### src/rtl/veerwolf_uart_mon_pkg.sv
// Shared types and helpers for the VeeRwolf multi-channel UART receive monitor.
// Optional even-parity support is enabled with VEERWOLF_UART_MON_PARITY_EN.
package veerwolf_uart_mon_pkg;

    typedef enum logic [2:0] {
        IDLE,
        START,
        DATA,
        PARITY,
        STOP
    } lane_state_t;

    localparam int CLK_DIV_DEFAULT = 868;

    function automatic int ch_width(input int num_ch);
        return (num_ch > 1) ? $clog2(num_ch) : 1;
    endfunction

endpackage

### src/rtl/veerwolf_uart_rx_lane.sv
// One 8N1 receive lane: synchroniser, frame FSM, shift register and byte FIFO.
// With VEERWOLF_UART_MON_PARITY_EN defined an even-parity bit follows the data bits.
module veerwolf_uart_rx_lane
    import veerwolf_uart_mon_pkg::*;
#(
    parameter int CLK_DIV    = CLK_DIV_DEFAULT,
    parameter int FIFO_DEPTH = 4,
    parameter int DATA_W     = 8
) (
    input  logic              clk,
    input  logic              rstn,
    input  logic              rx,
    input  logic              pop,
    output logic              empty,
    output logic              more,
    output logic [DATA_W-1:0] rdata,
    output logic [DATA_W-1:0] rdata_next,
    output logic              frame_err,
    output logic              overflow,
    output logic              parity_err
);

    localparam int CNT_W = $clog2(CLK_DIV);
    localparam int AW    = $clog2(FIFO_DEPTH);
    localparam int BIT_W = $clog2(DATA_W);
    localparam logic [CNT_W-1:0] HALF     = CNT_W'(CLK_DIV / 2 - 1);
    localparam logic [CNT_W-1:0] FULL     = CNT_W'(CLK_DIV - 1);
    localparam logic [BIT_W-1:0] LAST_BIT = BIT_W'(DATA_W - 1);

    logic              rx_meta, rx_sync, rx_prev;
    lane_state_t       state;
    logic [CNT_W-1:0]  cnt;
    logic [BIT_W-1:0]  bit_idx;
    logic [DATA_W-1:0] shreg;
    logic              drop, stop_wait;
    logic              tick, push, wr_en, full;
    logic [AW:0]       wr_ptr, rd_ptr, count;
    logic [AW-1:0]     rd_next;
    logic [DATA_W-1:0] mem [FIFO_DEPTH];

    assign tick = (cnt == '0);

    // NOTE: all sequential state uses non-blocking assignments so every flop samples pre-edge values.
    always_ff @(posedge clk) begin
        if (!rstn) begin
            rx_meta   <= 1'b1;
            rx_sync   <= 1'b1;
            rx_prev   <= 1'b1;
            state     <= IDLE;
            cnt       <= '0;
            bit_idx   <= '0;
            shreg     <= '0;
            drop      <= 1'b0;
            stop_wait <= 1'b0;
        end else begin
            rx_meta <= rx;
            rx_sync <= rx_meta;
            rx_prev <= rx_sync;
            case (state)
                IDLE: if (rx_prev && !rx_sync) begin
                    cnt       <= HALF;
                    drop      <= 1'b0;
                    stop_wait <= 1'b0;
                    state     <= START;
                end
                START: if (tick) begin
                    if (rx_sync) begin
                        state <= IDLE;
                    end else begin
                        cnt     <= FULL;
                        bit_idx <= '0;
                        state   <= DATA;
                    end
                end else begin
                    cnt <= cnt - 1'b1;
                end
                DATA: if (tick) begin
                    shreg   <= {rx_sync, shreg[DATA_W-1:1]};
                    cnt     <= FULL;
                    bit_idx <= bit_idx + 1'b1;
                    if (bit_idx == LAST_BIT) begin
`ifdef VEERWOLF_UART_MON_PARITY_EN
                        state <= PARITY;
`else
                        state <= STOP;
`endif
                    end
                end else begin
                    cnt <= cnt - 1'b1;
                end
                PARITY: if (tick) begin
                    if (rx_sync != ^shreg) drop <= 1'b1;
                    cnt   <= FULL;
                    state <= STOP;
                end else begin
                    cnt <= cnt - 1'b1;
                end
                STOP: if (stop_wait) begin
                    // Broken stop bit: hold here until the line returns high.
                    if (rx_sync) state <= IDLE;
                end else if (tick) begin
                    if (rx_sync) state <= IDLE;
                    else         stop_wait <= 1'b1;
                end else begin
                    cnt <= cnt - 1'b1;
                end
                default: state <= IDLE;
            endcase
        end
    end

    assign frame_err = (state == STOP) && !stop_wait && tick && !rx_sync;
    assign push      = (state == STOP) && !stop_wait && tick &&  rx_sync && !drop;
`ifdef VEERWOLF_UART_MON_PARITY_EN
    assign parity_err = (state == PARITY) && tick && (rx_sync != ^shreg);
`else
    assign parity_err = 1'b0;
`endif

    // A simultaneous pop frees the slot the push lands in, so a full FIFO still accepts.
    assign count    = wr_ptr - rd_ptr;
    assign full     = (count == (AW+1)'(FIFO_DEPTH));
    assign empty    = (count == '0);
    assign more     = (count > (AW+1)'(1));
    assign wr_en    = push && (!full || pop);
    assign overflow = push && full && !pop;
    assign rd_next  = rd_ptr[AW-1:0] + 1'b1;

    always_ff @(posedge clk) begin
        if (!rstn) begin
            wr_ptr <= '0;
            rd_ptr <= '0;
        end else begin
            if (wr_en) wr_ptr <= wr_ptr + 1'b1;
            if (pop)   rd_ptr <= rd_ptr + 1'b1;
        end
    end

    // NOTE: the storage array is deliberately not reset; the pointers alone define its contents.
    always_ff @(posedge clk) begin
        if (wr_en) mem[wr_ptr[AW-1:0]] <= shreg;
    end

    assign rdata      = mem[rd_ptr[AW-1:0]];
    assign rdata_next = mem[rd_next];

endmodule

### src/rtl/veerwolf_uart_monitor.sv
// Multi-channel UART monitor: NUM_CH receive lanes merged into one round-robin byte stream.
// Parity checking is compiled in with VEERWOLF_UART_MON_PARITY_EN (otherwise o_parity_err stays 0).
module veerwolf_uart_monitor
    import veerwolf_uart_mon_pkg::*;
#(
    parameter  int NUM_CH     = 2,
    parameter  int CLK_DIV    = CLK_DIV_DEFAULT,
    parameter  int FIFO_DEPTH = 4,
    parameter  int DATA_W     = 8,
    localparam int CH_W       = ch_width(NUM_CH)
) (
    input  logic              clk,
    input  logic              rstn,
    input  logic [NUM_CH-1:0] i_rx,
    input  logic              i_clr,
    output logic [DATA_W-1:0] o_data,
    output logic [CH_W-1:0]   o_ch,
    output logic              o_valid,
    input  logic              i_ready,
    output logic [NUM_CH-1:0] o_frame_err,
    output logic [NUM_CH-1:0] o_overflow,
    output logic [NUM_CH-1:0] o_parity_err
);

    logic [NUM_CH-1:0] lane_empty, lane_more, lane_pop, lane_ferr, lane_ovf, lane_perr;
    logic [DATA_W-1:0] lane_rdata [NUM_CH];
    logic [DATA_W-1:0] lane_rnext [NUM_CH];

    for (genvar g = 0; g < NUM_CH; g++) begin : g_lane
        veerwolf_uart_rx_lane #(
            .CLK_DIV    (CLK_DIV),
            .FIFO_DEPTH (FIFO_DEPTH),
            .DATA_W     (DATA_W)
        ) u_lane (
            .clk        (clk),
            .rstn       (rstn),
            .rx         (i_rx[g]),
            .pop        (lane_pop[g]),
            .empty      (lane_empty[g]),
            .more       (lane_more[g]),
            .rdata      (lane_rdata[g]),
            .rdata_next (lane_rnext[g]),
            .frame_err  (lane_ferr[g]),
            .overflow   (lane_ovf[g]),
            .parity_err (lane_perr[g])
        );
    end

    // The displayed byte stays in its FIFO until handshaken, so it counts towards occupancy.
    logic              hs, take, gnt_found;
    logic [CH_W-1:0]   gnt_ch, rr_ptr;
    logic [NUM_CH-1:0] avail;
    logic [DATA_W-1:0] gnt_data;

    assign hs   = o_valid && i_ready;
    assign take = !o_valid || i_ready;

    // NOTE: every always_comb output gets a default first so no path can infer a latch.
    always_comb begin
        avail    = '0;
        lane_pop = '0;
        if (hs) lane_pop[o_ch] = 1'b1;
        for (int c = 0; c < NUM_CH; c++) begin
            avail[c] = (hs && int'(o_ch) == c) ? lane_more[c] : !lane_empty[c];
        end
        gnt_found = 1'b0;
        gnt_ch    = '0;
        for (int i = NUM_CH - 1; i >= 0; i--) begin
            if (avail[(int'(rr_ptr) + i) % NUM_CH]) begin
                gnt_found = 1'b1;
                gnt_ch    = CH_W'((int'(rr_ptr) + i) % NUM_CH);
            end
        end
        gnt_data = (hs && gnt_ch == o_ch) ? lane_rnext[gnt_ch] : lane_rdata[gnt_ch];
    end

    always_ff @(posedge clk) begin
        if (!rstn) begin
            o_valid <= 1'b0;
            o_data  <= '0;
            o_ch    <= '0;
            rr_ptr  <= '0;
        end else if (take) begin
            o_valid <= gnt_found;
            if (gnt_found) begin
                o_data <= gnt_data;
                o_ch   <= gnt_ch;
                rr_ptr <= (int'(gnt_ch) == NUM_CH - 1) ? '0 : gnt_ch + 1'b1;
            end
        end
    end

    // A new error in the same cycle as i_clr keeps its flag set.
    always_ff @(posedge clk) begin
        if (!rstn) begin
            o_frame_err  <= '0;
            o_overflow   <= '0;
            o_parity_err <= '0;
        end else begin
            o_frame_err  <= (o_frame_err  & ~{NUM_CH{i_clr}}) | lane_ferr;
            o_overflow   <= (o_overflow   & ~{NUM_CH{i_clr}}) | lane_ovf;
            o_parity_err <= (o_parity_err & ~{NUM_CH{i_clr}}) | lane_perr;
        end
    end

endmodule

### config.mk
export PLATFORM = asap7
export DESIGN_NAME = veerwolf_uart_monitor
export DESIGN_NICKNAME = d
export VERILOG_FILES = /design/src/rtl/veerwolf_uart_mon_pkg.sv /design/src/rtl/veerwolf_uart_rx_lane.sv /design/src/rtl/veerwolf_uart_monitor.sv
export SDC_FILE = /design/constraint.sdc
export NUM_CORES = 1
export LEC_CHECK = 0
export ABC_AREA = 1
export BUFFER_PORTS_ARGS = -buffer_cell BUFx2_ASAP7_75t_R
export CAP_MARGIN = 5
export CORE_UTILIZATION = 48
export CORNER = TC
export CTS_BUF_LIST = BUFx4_ASAP7_75t_R BUFx8_ASAP7_75t_R
export DETAILED_ROUTE_END_ITERATION = 12
export GPL_TIMING_DRIVEN = 0
export PLACE_DENSITY = 0.69
export RECOVER_POWER = 50
export SETUP_SLACK_MARGIN = 20.0
export SYNTH_ARGS = -nofsm -noshare
export SYNTH_HDL_FRONTEND = slang
export SYNTH_SLANG_ARGS = --single-unit
### constraint.sdc
# times in ps, capacitances in fF
create_clock -name clk -period 558 [get_ports clk]
set_input_delay 83.7 -clock clk [delete_from_list [all_inputs] [get_ports clk]]
set_output_delay 83.7 -clock clk [all_outputs]
set_load 2 [all_outputs]
==> metrics.txt, run 1 <==
result of the run=completed; first-iteration detailed-routing DRC count=123; overall track demand over capacity in global routing=0.09121; start of the worst register-to-register path=g_lane[0].u_lane.rd_ptr[0]$_SDFFE_PN0P_; total negative setup slack=0 ps; sequential cell area fraction in the yosys report=0.3304; Design Power=680.5 uW; cells resized by post-CTS repair=0; worst-skew pair later-pin latency=83 ps; Relative slew margins=0.5772; power density relative to cell area=around 4700 nW/um2; largest voltage drop on the vdd net=roughly 0.0016 V; mean instance size in the synthesized netlist=0.1230 um2; post-layout net count=between 1,000 and 1,500; cell taking the most area after synthesis=DFFHQNx1_ASAP7_75t_R; weighted congestion reported at the end of routability-driven placement=0.5807; total number of H-tree levels=4; number of buffers on the longest clock path=2; worst min-delay path class=in2reg; final slew viol count=0; average wire length per cell after detail routing=a little over 2 um; type of the worst setup path=reg2reg; number of distinct library cell variants in the gate-level netlist after synthesis=41; gate count of the mapped netlist=1,112; Hold Startpoint=i_rx[1]; area of the die=356.5 um2; destination of the worst register-to-register timing path=o_ch$_SDFFE_PN0P_; leakage power total=approximately 0.15 uW; number of storage elements in the synthesis netlist=155; Core Box Area=282.0 um2; hold buffers post-CTS=0; area share of the largest cell type after synthesis=0.3304; count of antenna diodes in the layout=0; DIE HEIGHT=18.88 um; number of top-level pins=22; worst hold slack across all endpoints=23.94 ps; Root Driver=BUFx4_ASAP7_75t_R; routed via count=roughly 9,300; post-CTS repair timing setup buffer count=0; total setup violations reported at the end of the flow=0; library cell with the highest instance count after synthesis=INVx1_ASAP7_75t_R; remaining design rule violation count=0; Hold Path Stages=2; Final Routed Wirelength=2636 um; share of the core filled with cells=0.5179; top routing layer in use=M5; data required time at the worst endpoint=625 ps; Mapped Nets=1,120; GR Overflow Total=0; Pre-antenna DRT Iters=4; top cells by area in the synthesized netlist=DFFHQNx1_ASAP7_75t_R (33%), OAI21x1_ASAP7_75t_R (14%), AOI21x1_ASAP7_75t_R (8.0%); remaining number of nets flagged by the antenna check after routing=0; total routed wire length on the M2 layer=1126 um; Least-Margin Pin Slew=135.3 ps; mean number of vias per cell=7.201; Syn-to-layout area delta=6.767%; Die X-Extent=18.88 um; flop-to-flop setup slack=68 ps; clk sinks=155; number of inserted filler cells in the final layout=~1,500; Async S/R FF share, synth=0; TritonCTS clock tree=built; DR WL M3=1293 um; kind of end point of the critical path=flip-flop; Worst Reg2Reg Path Length in Cells=12; clock skew after layout=7.214 ps; final worst path period share=0.8776; number of hold-slack violations in the final timing report=0; hold endpoint=g_lane[1].u_lane.rx_meta$_SDFF_PN1_; achievable frequency=2.042 GHz; # rows=62; number of warning messages in the yosys log=1; number of buffers inserted during clock tree synthesis=17; largest net degree at the start of global routing=17; prevailing post-synth register cell=DFFHQNx1_ASAP7_75t_R; placed wire-length estimate after detailed placement=about 1900 um; M4 wire length=around 190 um; startpoint type of the worst setup path=flip-flop; number of port buffers=20; vias in the first global route=8,414; first-pass GRT wire length=about 4200 um; effective utilization at floorplan=0.4851; Max-Cap Viols=0; clock transition at the register clock pins on the worst setup and hold paths after CTS=20 ps; arrival time at the worst endpoint=between 500 and 600 ps; share of layout cells above drive strength 1=0.2174; top post-synthesis cells by count=INVx1_ASAP7_75t_R (165), OAI21x1_ASAP7_75t_R (161), DFFHQNx1_ASAP7_75t_R (155); Post-Syn Area=136.8 um2; Min Clock Period, post-route=approximately 500 ps; maximum fanout along the worst path=10; setup repair after global routing missed its margin=false
==> worst max path at each step <==
stage	to	cells after the start	slack (ps)	startpoint
after global routing	o_ch$_SDFFE_PN0P_	12	48	g_lane[0].u_lane.rd_ptr[0]$_SDFFE_PN0P_
after global placement	o_ch$_SDFFE_PN0P_	12	87	g_lane[0].u_lane.rd_ptr[0]$_SDFFE_PN0P_
after floorplan	o_ch$_SDFFE_PN0P_	12	119	g_lane[0].u_lane.rd_ptr[0]$_SDFFE_PN0P_
after CTS	o_ch$_SDFFE_PN0P_	12	86	g_lane[0].u_lane.rd_ptr[0]$_SDFFE_PN0P_
final	o_ch$_SDFFE_PN0P_	12	68	g_lane[0].u_lane.rd_ptr[0]$_SDFFE_PN0P_
after detailed placement	o_ch$_SDFFE_PN0P_	12	85	g_lane[0].u_lane.rd_ptr[0]$_SDFFE_PN0P_
==> power breakdown <==
part,leakage (uW),switching (uW),internal (uW)
clock,0.00582,142,120
combinational,0.106,48.7,28.4
sequential,0.0338,4.85,337
==> registers in the layout (all words and copies together) (netlist names), 6 cells and up, named ones only <==
name	cells
g_lane.u_lane.cnt	20
g_lane.u_lane.wr_ptr	6
g_lane.u_lane.bit_idx	6
g_lane.u_lane.state	6
g_lane.u_lane.shreg	16
g_lane.u_lane.mem	64
g_lane.u_lane.rd_ptr	6
o_data	8
==> kinds of logic (layout without fill, tap and decap cells) <==
logic type               count (synthesis)  count (layout)  share of synthesized area
flip-flops                             155             155                     0.3304
adder cells (fa/ha/maj)                  2               2                   0.002984
AND/OR/NAND/NOR                        270             270                     0.1875
XOR/XNOR                                32              32                    0.03783
AO/OA/AOI/OAI                          410             410                     0.3398
buffers and inverters                  243             295                     0.1016
==> worst max-delay path, cell delays in order (launching register included) <==
cell and delay, ps:
DFFHQNx1_ASAP7_75t_R 61, BUFx2_ASAP7_75t_R 45, INVx1_ASAP7_75t_R 41, NAND2x1_ASAP7_75t_R 23, FAx1_ASAP7_75t_R 33, XOR2x1_ASAP7_75t_R 32
XOR2x1_ASAP7_75t_R 35, INVx2_ASAP7_75t_R 15, OAI21x1_ASAP7_75t_R 57, NAND2x2_ASAP7_75t_R 42, BUFx12f_ASAP7_75t_R 34, NAND2x1_ASAP7_75t_R 19
AND3x2_ASAP7_75t_R 30
==> layout by cell type, fill, tap and decap left out, types with 5 or more instances in the layout <==
cell / n
AOI21x1_ASAP7_75t_R: 94
AO21x1_ASAP7_75t_R: 69
BUFx3_ASAP7_75t_R: 12
NAND2x1_ASAP7_75t_R: 98
INVx1_ASAP7_75t_R: 165
NAND2x2_ASAP7_75t_R: 5
XOR2x2_ASAP7_75t_R: 24
AOI221x1_ASAP7_75t_R: 8
NOR2x2_ASAP7_75t_R: 5
AO32x1_ASAP7_75t_R: 12
BUFx8_ASAP7_75t_R: 17
OAI21x1_ASAP7_75t_R: 161
XNOR2x2_ASAP7_75t_R: 5
AND3x1_ASAP7_75t_R: 31
INVx2_ASAP7_75t_R: 10
BUFx2_ASAP7_75t_R: 70
NOR2x1_ASAP7_75t_R: 69
OR3x1_ASAP7_75t_R: 19
OA22x2_ASAP7_75t_R: 8
OA21x2_ASAP7_75t_R: 44
OR2x2_ASAP7_75t_R: 6
AND2x2_ASAP7_75t_R: 24
NAND3x1_ASAP7_75t_R: 6
AO22x1_ASAP7_75t_R: 8
DFFHQNx1_ASAP7_75t_R: 155
==> cell type report <==
type	instances	area (um2)	share of cell area
Buffer	67	5.540	0.03793
Clock inverter	14	1.983	0.01358
Clock buffer	18	3.076	0.02106
Tap cell	124	3.616	0.02476
Multi-Input combinational cell	714	77.17	0.5284
Inverter	176	8.019	0.05490
Sequential cell	155	45.20	0.3094
Timing Repair Buffer	20	1.458	0.009982
==> per-stage QoR <==
stage,std cells,instance area [um2],setup WS [ps]
final,1288,146.1,68.31
after global placement,1256,141.9,87.04
after detailed placement,1256,141.9,84.88
after global routing,1288,146.1,48.10
after CTS,1288,146.9,85.85
after floorplan,1112,136.8,119.1
==> metal layers <==
metal,vias up,global-route usage
M7,-,0
M3,397,0.1816
M5,0,0.01413
M1,3710,-
M4,35,0.02114
M2,5133,0.2254
M6,0,0
No activity file was read; power rests on OpenSTA's default activity.
==> run 2: changes to the inputs <==
--- a/config.mk
+++ b/config.mk
@@ -5,17 +5,18 @@
 export SDC_FILE = /design/constraint.sdc
 export NUM_CORES = 1
 export LEC_CHECK = 0
-export ABC_AREA = 1
 export BUFFER_PORTS_ARGS = -buffer_cell BUFx2_ASAP7_75t_R
 export CAP_MARGIN = 5
-export CORE_UTILIZATION = 48
+export CORE_UTILIZATION = 45
 export CORNER = TC
 export CTS_BUF_LIST = BUFx4_ASAP7_75t_R BUFx8_ASAP7_75t_R
 export DETAILED_ROUTE_END_ITERATION = 12
 export GPL_TIMING_DRIVEN = 0
-export PLACE_DENSITY = 0.69
+export PLACE_DENSITY = 0.66
 export RECOVER_POWER = 50
 export SETUP_SLACK_MARGIN = 20.0
 export SYNTH_ARGS = -nofsm -noshare
 export SYNTH_HDL_FRONTEND = slang
+export SYNTH_HIERARCHICAL = 1
+export SYNTH_MINIMUM_KEEP_SIZE = 0
 export SYNTH_SLANG_ARGS = --single-unit
==> metrics.txt, run 2 <==
prevailing post-synth register cell=DFFHQNx1_ASAP7_75t_R; most common cell after layout, fill and taps aside=DFFHQNx1_ASAP7_75t_R; gate count of the mapped netlist=a little over 1,000; total setup violations reported at the end of the flow=0; achievable frequency=1.940 GHz; area share of the largest cell type after synthesis=0.3514; worst min-delay path class=in2reg; kind of end point of the critical path=flip-flop; number of port buffers=20; relative contribution of combinational cells to total power=0.262; GR Overflow Total=0; mean number of vias per cell=7.244; Relative slew margins=0.6310; hold endpoint=g_lane[0].u_lane/rx_meta$_SDFF_PN1_; Die X-Extent=approximately 19 um; Max-Cap Viols=0; weighted congestion reported at the end of routability-driven placement=0.5622; Least-Margin Pin Slew=118.1 ps; switching pwr=264.5 uW; number of storage elements in the synthesis netlist=approximately 160; remaining number of nets flagged by the antenna check after routing=0; total number of H-tree levels=4; switching part of the total=0.3021; setup slack after layout=about 43 ps; final slew viol count=0; cell taking the most area after synthesis=DFFHQNx1_ASAP7_75t_R; xor/xnor share of the synthesized area=0.03616; final worst path period share=0.9238; destination of the worst register-to-register timing path=o_data[3]$_SDFFE_PN0P_; number of warning messages in the yosys log=34; mean instance size in the synthesized netlist=about 0.12 um2; number of hold-slack violations in the final timing report=0; clk sinks=155; power density relative to cell area=6364 nW/um2; portion of total power attributed to the clock network=0.291; largest net degree at the start of global routing=17; TritonCTS clock tree=built; Syn-to-layout area delta=6.960%; flip-flop count of the largest register, all copies and words added=between 60 and 70; maximum fanout along the worst path=10; number of inserted filler cells in the final layout=1,498; # rows=just over 60; vias in the first global route=8,081; Mapped Nets=around 1,000; data required time at the worst endpoint=632 ps; Final Routed Wirelength=approximately 2400 um; number of distinct library cell variants in the gate-level netlist after synthesis=39; post-layout net count=1,085; post-CTS repair timing setup buffer count=0; startpoint type of the worst setup path=flip-flop; type of the worst setup path=reg2reg; placed wire-length estimate after detailed placement=approximately 1800 um; leakage power total=around 0.15 uW; overall track demand over capacity in global routing=0.08264; flop-to-flop setup slack=43 ps; Core Box Area=approximately 280 um2; DIE HEIGHT=18.91 um; number of buffers on the longest clock path=2; first-pass GRT wire length=3881 um; worst-skew pair later-pin latency=81 ps; library cell with the highest instance count after synthesis=DFFHQNx1_ASAP7_75t_R; total negative setup slack=0 ps; Pre-antenna DRT Iters=4; largest voltage drop on the vdd net=0.002415 V; top post-synthesis cells by count=DFFHQNx1_ASAP7_75t_R (155), NAND2x1_ASAP7_75t_R (146), OA21x2_ASAP7_75t_R (120); cells resized by post-CTS repair=0; number of top-level pins=22; clock transition at the register clock pins on the worst setup and hold paths after CTS=19 ps; arrival time at the worst endpoint=589 ps; start of the worst register-to-register path=g_lane[0].u_lane/rd_ptr[0]$_SDFFE_PN0P_; dominant combinational cell family by area after synthesis=simple AND/OR/NAND/NOR gates; Worst Reg2Reg Path Length in Cells=15; top cells by area in the synthesized netlist=DFFHQNx1_ASAP7_75t_R (35%), NAND2x1_ASAP7_75t_R (9.9%), OA21x2_ASAP7_75t_R (9.5%); Cell Int Power=611.0 uW; Hold Path Stages=2; average wire length per cell after detail routing=about 2.0 um; Hold Startpoint=i_rx[0]; count of antenna diodes in the layout=0; clock skew after layout=5.775 ps; area of the die=about 360 um2; result of the run=completed; commonest cells after routing, fill and taps aside=DFFHQNx1_ASAP7_75t_R (155), NAND2x1_ASAP7_75t_R (146), OA21x2_ASAP7_75t_R (120); share of layout cells above drive strength 1=0.3600; adder-cell share of the synthesized area=0.003174; number of buffers inserted during clock tree synthesis=17; first-iteration detailed-routing DRC count=196; routed via count=8,787; Async S/R FF share, synth=0; hold buffers post-CTS=0; simple-gate share of the synthesized area=0.2617; area fraction in compound gates after synthesis=0.2488; Root Driver=BUFx4_ASAP7_75t_R; final instance area=137.6 um2; effective utilization at floorplan=0.4561; Reg power frac=0.447; sequential cell area fraction in the yosys report=0.3514; Min Clock Period, post-route=around 520 ps; setup repair after global routing missed its margin=false; Post-Syn Area=between 100 and 150 um2; remaining design rule violation count=0; Design Power=slightly below 900 uW; worst slack, placed=36.13 ps; placement-stage cell area=133.7 um2
## run 2: changes by cell type in the layout (fill, tap and decap cells not counted), sizes merged, moves of 20 or more
cell / delta
AOI21: -84
INV: -58
NAND2: +46
NOR2: -33
OA21: +76
OA211: +60
OAI21: -148
OR4: +22
XNOR2: +20
XOR2: -23
## run 2: power groups by stage
| stage | Combinational, uW | Sequential [uW] | Clock (uW) |
|---|---|---|---|
| 3_3_place_gp | 231 | 405 | 0 |
| 6_report | 229 | 391 | 255 |
| 4_1_cts | 233 | 392 | 259 |
| 2_1_floorplan | 203 | 403 | 0 |
| 3_5_place_dp | 232 | 405 | 0 |
| 5_1_grt | 241 | 392 | 268 |
## run 2: metrics by stage
step,cells,hold slack [ps],util
after floorplan,1038,45.68,-
after global placement,1182,45.73,0.4740
after detailed placement,1182,45.98,0.4740
after CTS,1213,21.91,0.4900
after global routing,1213,19.21,0.4878
final,1213,25.24,0.4878
## run 2: logic make-up (layout without fill, tap and decap cells)
family                   count (synthesis)  in the layout
AND/OR/NAND/NOR                        358            358
AO/OA/AOI/OAI                          304            304
flip-flops                             155            155
other                                    2              2
buffers and inverters                  188            239
XOR/XNOR                                29             29
adder cells (fa/ha/maj)                  2              2
## run 2: cell type report
cell class / instances / area, um2 / share of cell area
Inverter: 118 / 5.205 / 0.03783
Clock inverter: 12 / 1.327 / 0.009644
Tap cell: 124 / 3.616 / 0.02628
Sequential cell: 155 / 45.20 / 0.3285
Clock buffer: 19 / 3.178 / 0.02310
Tie cell: 2 / 0.08748 / 0.0006359
Timing Repair Buffer: 20 / 1.458 / 0.01060
Multi-Input combinational cell: 693 / 70.26 / 0.5107
Buffer: 70 / 7.246 / 0.05267
## run 2: worst max-delay path by stage
stage | from | endpoint | slack (ps)
5_1_grt | g_lane[0].u_lane/rd_ptr[0]$_SDFFE_PN0P_ | o_data[3]$_SDFFE_PN0P_ | 29
2_1_floorplan | g_lane[0].u_lane/rd_ptr[0]$_SDFFE_PN0P_ | o_data[3]$_SDFFE_PN0P_ | 84
3_5_place_dp | g_lane[0].u_lane/rd_ptr[0]$_SDFFE_PN0P_ | o_data[3]$_SDFFE_PN0P_ | 36
6_report | g_lane[0].u_lane/rd_ptr[0]$_SDFFE_PN0P_ | o_data[3]$_SDFFE_PN0P_ | 43
4_1_cts | g_lane[0].u_lane/rd_ptr[0]$_SDFFE_PN0P_ | o_data[3]$_SDFFE_PN0P_ | 30
3_3_place_gp | g_lane[0].u_lane/rd_ptr[0]$_SDFFE_PN0P_ | o_data[3]$_SDFFE_PN0P_ | 41
## run 2: layer usage
| layer | wire (um) | up-vias | global-route usage |
|---|---|---|---|
| M6 | 0 | 0 | 0 |
| M1 | - | 3602 | - |
| M4 | 132 | 23 | 0.01857 |
| M7 | 0 | - | 0 |
| M3 | 1169 | 292 | 0.1617 |
| M2 | 1108 | 4870 | 0.2055 |
| M5 | 23 | 0 | 0.01624 |
## run 2: critical path: stages, from the launching register on
cell,delay (ps)
DFFHQNx1_ASAP7_75t_R,65
BUFx2_ASAP7_75t_R,43
INVx2_ASAP7_75t_R,29
NAND2x1_ASAP7_75t_R,26
FAx1_ASAP7_75t_R,22
XNOR2x2_ASAP7_75t_R,34
XNOR2x2_ASAP7_75t_R,36
INVx1_ASAP7_75t_R,13
NAND2x1_ASAP7_75t_R,10
INVx1_ASAP7_75t_R,9
AND4x1_ASAP7_75t_R,35
AOI211x1_ASAP7_75t_R,38
BUFx6f_ASAP7_75t_R,44
OR5x1_ASAP7_75t_R,48
OA21x2_ASAP7_75t_R,20
AO32x1_ASAP7_75t_R,29
==> run 3: changes to the inputs <==
--- a/config.mk
+++ b/config.mk
@@ -7,12 +7,14 @@
 export LEC_CHECK = 0
 export BUFFER_PORTS_ARGS = -buffer_cell BUFx2_ASAP7_75t_R
 export CAP_MARGIN = 5
+export CELL_PAD_IN_SITES_DETAIL_PLACEMENT = 1
+export CELL_PAD_IN_SITES_GLOBAL_PLACEMENT = 1
 export CORE_UTILIZATION = 45
 export CORNER = TC
 export CTS_BUF_LIST = BUFx4_ASAP7_75t_R BUFx8_ASAP7_75t_R
 export DETAILED_ROUTE_END_ITERATION = 12
 export GPL_TIMING_DRIVEN = 0
-export PLACE_DENSITY = 0.66
+export PLACE_DENSITY = 0.78
 export RECOVER_POWER = 50
 export SETUP_SLACK_MARGIN = 20.0
 export SYNTH_ARGS = -nofsm -noshare
==> metrics.txt, run 3 (same netlist as run 2, synthesis figures left out) <==
post-CTS repair timing setup buffer count=0; number of hold-slack violations in the final timing report=0; clock transition at the register clock pins on the worst setup and hold paths after CTS=20 ps; total negative setup slack=0 ps; result of the run=completed; Worst Reg2Reg Path Length in Cells=15; total setup violations reported at the end of the flow=0; DIE HEIGHT=18.91 um; first-pass GRT wire length=4204 um; maximum cell stage delay along the critical path=approximately 66 ps; Hold Path Stages=2; Pre-antenna DRT Iters=4; flop-to-flop setup slack=44 ps; worst-skew pair later-pin latency=80 ps; largest net degree at the start of global routing=17; crit-path cells=BUFx2 -> INVx2 -> NAND2x1 -> FAx1 -> XNOR2x2 -> XNOR2x2 -> INVx1 -> NAND2x1 -> INVx1 -> AND4x1 -> AOI211x1 -> BUFx6f -> OR5x1 -> OA21x2 -> AO32x1; start of the worst register-to-register path=g_lane[0].u_lane/rd_ptr[0]$_SDFFE_PN0P_; GR Overflow Total=0; number of port buffers=20; Min Clock Period, post-route=approximately 510 ps; hold buffers post-CTS=0; TritonCTS clock tree=built; Root Driver=BUFx4_ASAP7_75t_R; Max-Cap Viols=0; number of buffers inserted during clock tree synthesis=17; average wire length per cell after detail routing=2.142 um; remaining design rule violation count=0; vias in the first global route=8,492; Least-Margin Pin Slew=124.0 ps; mean number of vias per cell=7.362; type of the worst setup path=reg2reg; placed wire-length estimate after detailed placement=1916 um; final worst path period share=0.9209; Final Routed Wirelength=approximately 2600 um; Die X-Extent=18.91 um; area of the die=between 300 and 400 um2; effective utilization at floorplan=0.4561; startpoint type of the worst setup path=flip-flop; kind of end point of the critical path=flip-flop; achievable frequency=1.946 GHz; Design Power=slightly below 900 uW; clock skew after layout=between 5 and 6 ps; combined buffer and inverter count along the critical path=5; clk sinks=155; destination of the worst register-to-register timing path=o_data[3]$_SDFFE_PN0P_; overall track demand over capacity in global routing=0.08953; maximum fanout along the worst path=10; largest voltage drop on the vdd net=0.002271 V; power density relative to cell area=6376 nW/um2; count of antenna diodes in the layout=0; first-iteration detailed-routing DRC count=197; delay-heaviest family, CP=buffers and inverters; routed via count=8,937; remaining number of nets flagged by the antenna check after routing=0; Relative slew margins=0.6125; leakage power total=0.1462 uW; Hold Startpoint=i_rx[0]; number of buffers on the longest clock path=2; final slew viol count=0; hold endpoint=g_lane[0].u_lane/rx_meta$_SDFF_PN1_; most common cell after layout, fill and taps aside=DFFHQNx1_ASAP7_75t_R; total number of H-tree levels=4; Core Box Area=282.0 um2; flip-flop count of the largest register, all copies and words added=64; # rows=62; Syn-to-layout area delta=7.368%; share of layout cells above drive strength 1=0.3606; worst min-delay path class=in2reg; commonest cells after routing, fill and taps aside=DFFHQNx1_ASAP7_75t_R (155), NAND2x1_ASAP7_75t_R (146), OA21x2_ASAP7_75t_R (120); number of top-level pins=22; setup repair after global routing missed its margin=false; data required time at the worst endpoint=between 600 and 700 ps; arrival time at the worst endpoint=588 ps; weighted congestion reported at the end of routability-driven placement=0.5609; post-layout net count=1,085; Critical Path Slowest Stage Cell=DFFHQNx1_ASAP7_75t_R
==> run 3: cell types whose count changed in the layout (fill, tap and decap cells not counted), sizes merged <==
cell / previous run / this run
CKINVDC: 1 / 3
BUF: 109 / 108
==> run 3: what timing repair did <==
item | CTS | global route
endpoints found under the hold margin | 0 | 0
setup endpoints to repair | 0 | 8
resized for setup | 0 | 1
==> run 3: layout make-up <==
class	instances	area, um2
plain buffers	70	7.246
clock buffers	18	3.003
clock inverters	14	2.027
fillers	1917	143.9
inverters	118	5.205
multi-input cells	693	70.26
flip-flops and latches	155	45.20
well taps	124	3.616
tie cells	2	0.08748
repair buffers	20	1.458
==> run 3: how the worst max path moves through the flow <==
stage	start	end	cells after the start	slack, ps
after CTS	g_lane[0].u_lane/rd_ptr[0]$_SDFFE_PN0P_	o_data[3]$_SDFFE_PN0P_	15	29
after floorplan	g_lane[0].u_lane/rd_ptr[0]$_SDFFE_PN0P_	o_data[3]$_SDFFE_PN0P_	15	84
after global routing	g_lane[0].u_lane/rd_ptr[0]$_SDFFE_PN0P_	o_data[3]$_SDFFE_PN0P_	15	25
after detailed placement	g_lane[0].u_lane/rd_ptr[0]$_SDFFE_PN0P_	o_data[3]$_SDFFE_PN0P_	15	34
after global placement	g_lane[0].u_lane/rd_ptr[0]$_SDFFE_PN0P_	o_data[3]$_SDFFE_PN0P_	15	39
final	g_lane[0].u_lane/rd_ptr[0]$_SDFFE_PN0P_	o_data[3]$_SDFFE_PN0P_	15	44
==> run 3: metrics by stage <==
stage	setup slack, ps	util	cell area (um2)	cells	hold slack [ps]
final	44.13	0.4897	138.1	1214	24.53
after global routing	24.74	0.4897	138.1	1214	17.75
after CTS	28.55	0.4919	138.7	1214	22.03
after detailed placement	33.80	0.4740	133.7	1182	46.28
after global placement	38.93	0.4740	133.7	1182	45.75
after floorplan	84.37	-	128.6	1038	45.68
==> run 3: power breakdown <==
part           internal, uW  leakage, uW  total (uW)  switching, uW
Combinational           118        0.107         231            113
Sequential              373       0.0339         391           18.5
Clock                   117      0.00576         259            141
==> run 3: routing by layer <==
layer	wire length, um	global-route usage	part of all wire	up-vias
M3	1265	0.1788	0.49	294
M2	1160	0.2210	0.45	5018
M1	-	-	-	3603
M5	21	0.01465	0.0081	0
M4	153	0.01987	0.059	22
M7	0	0	0	-
M6	0	0	0	0
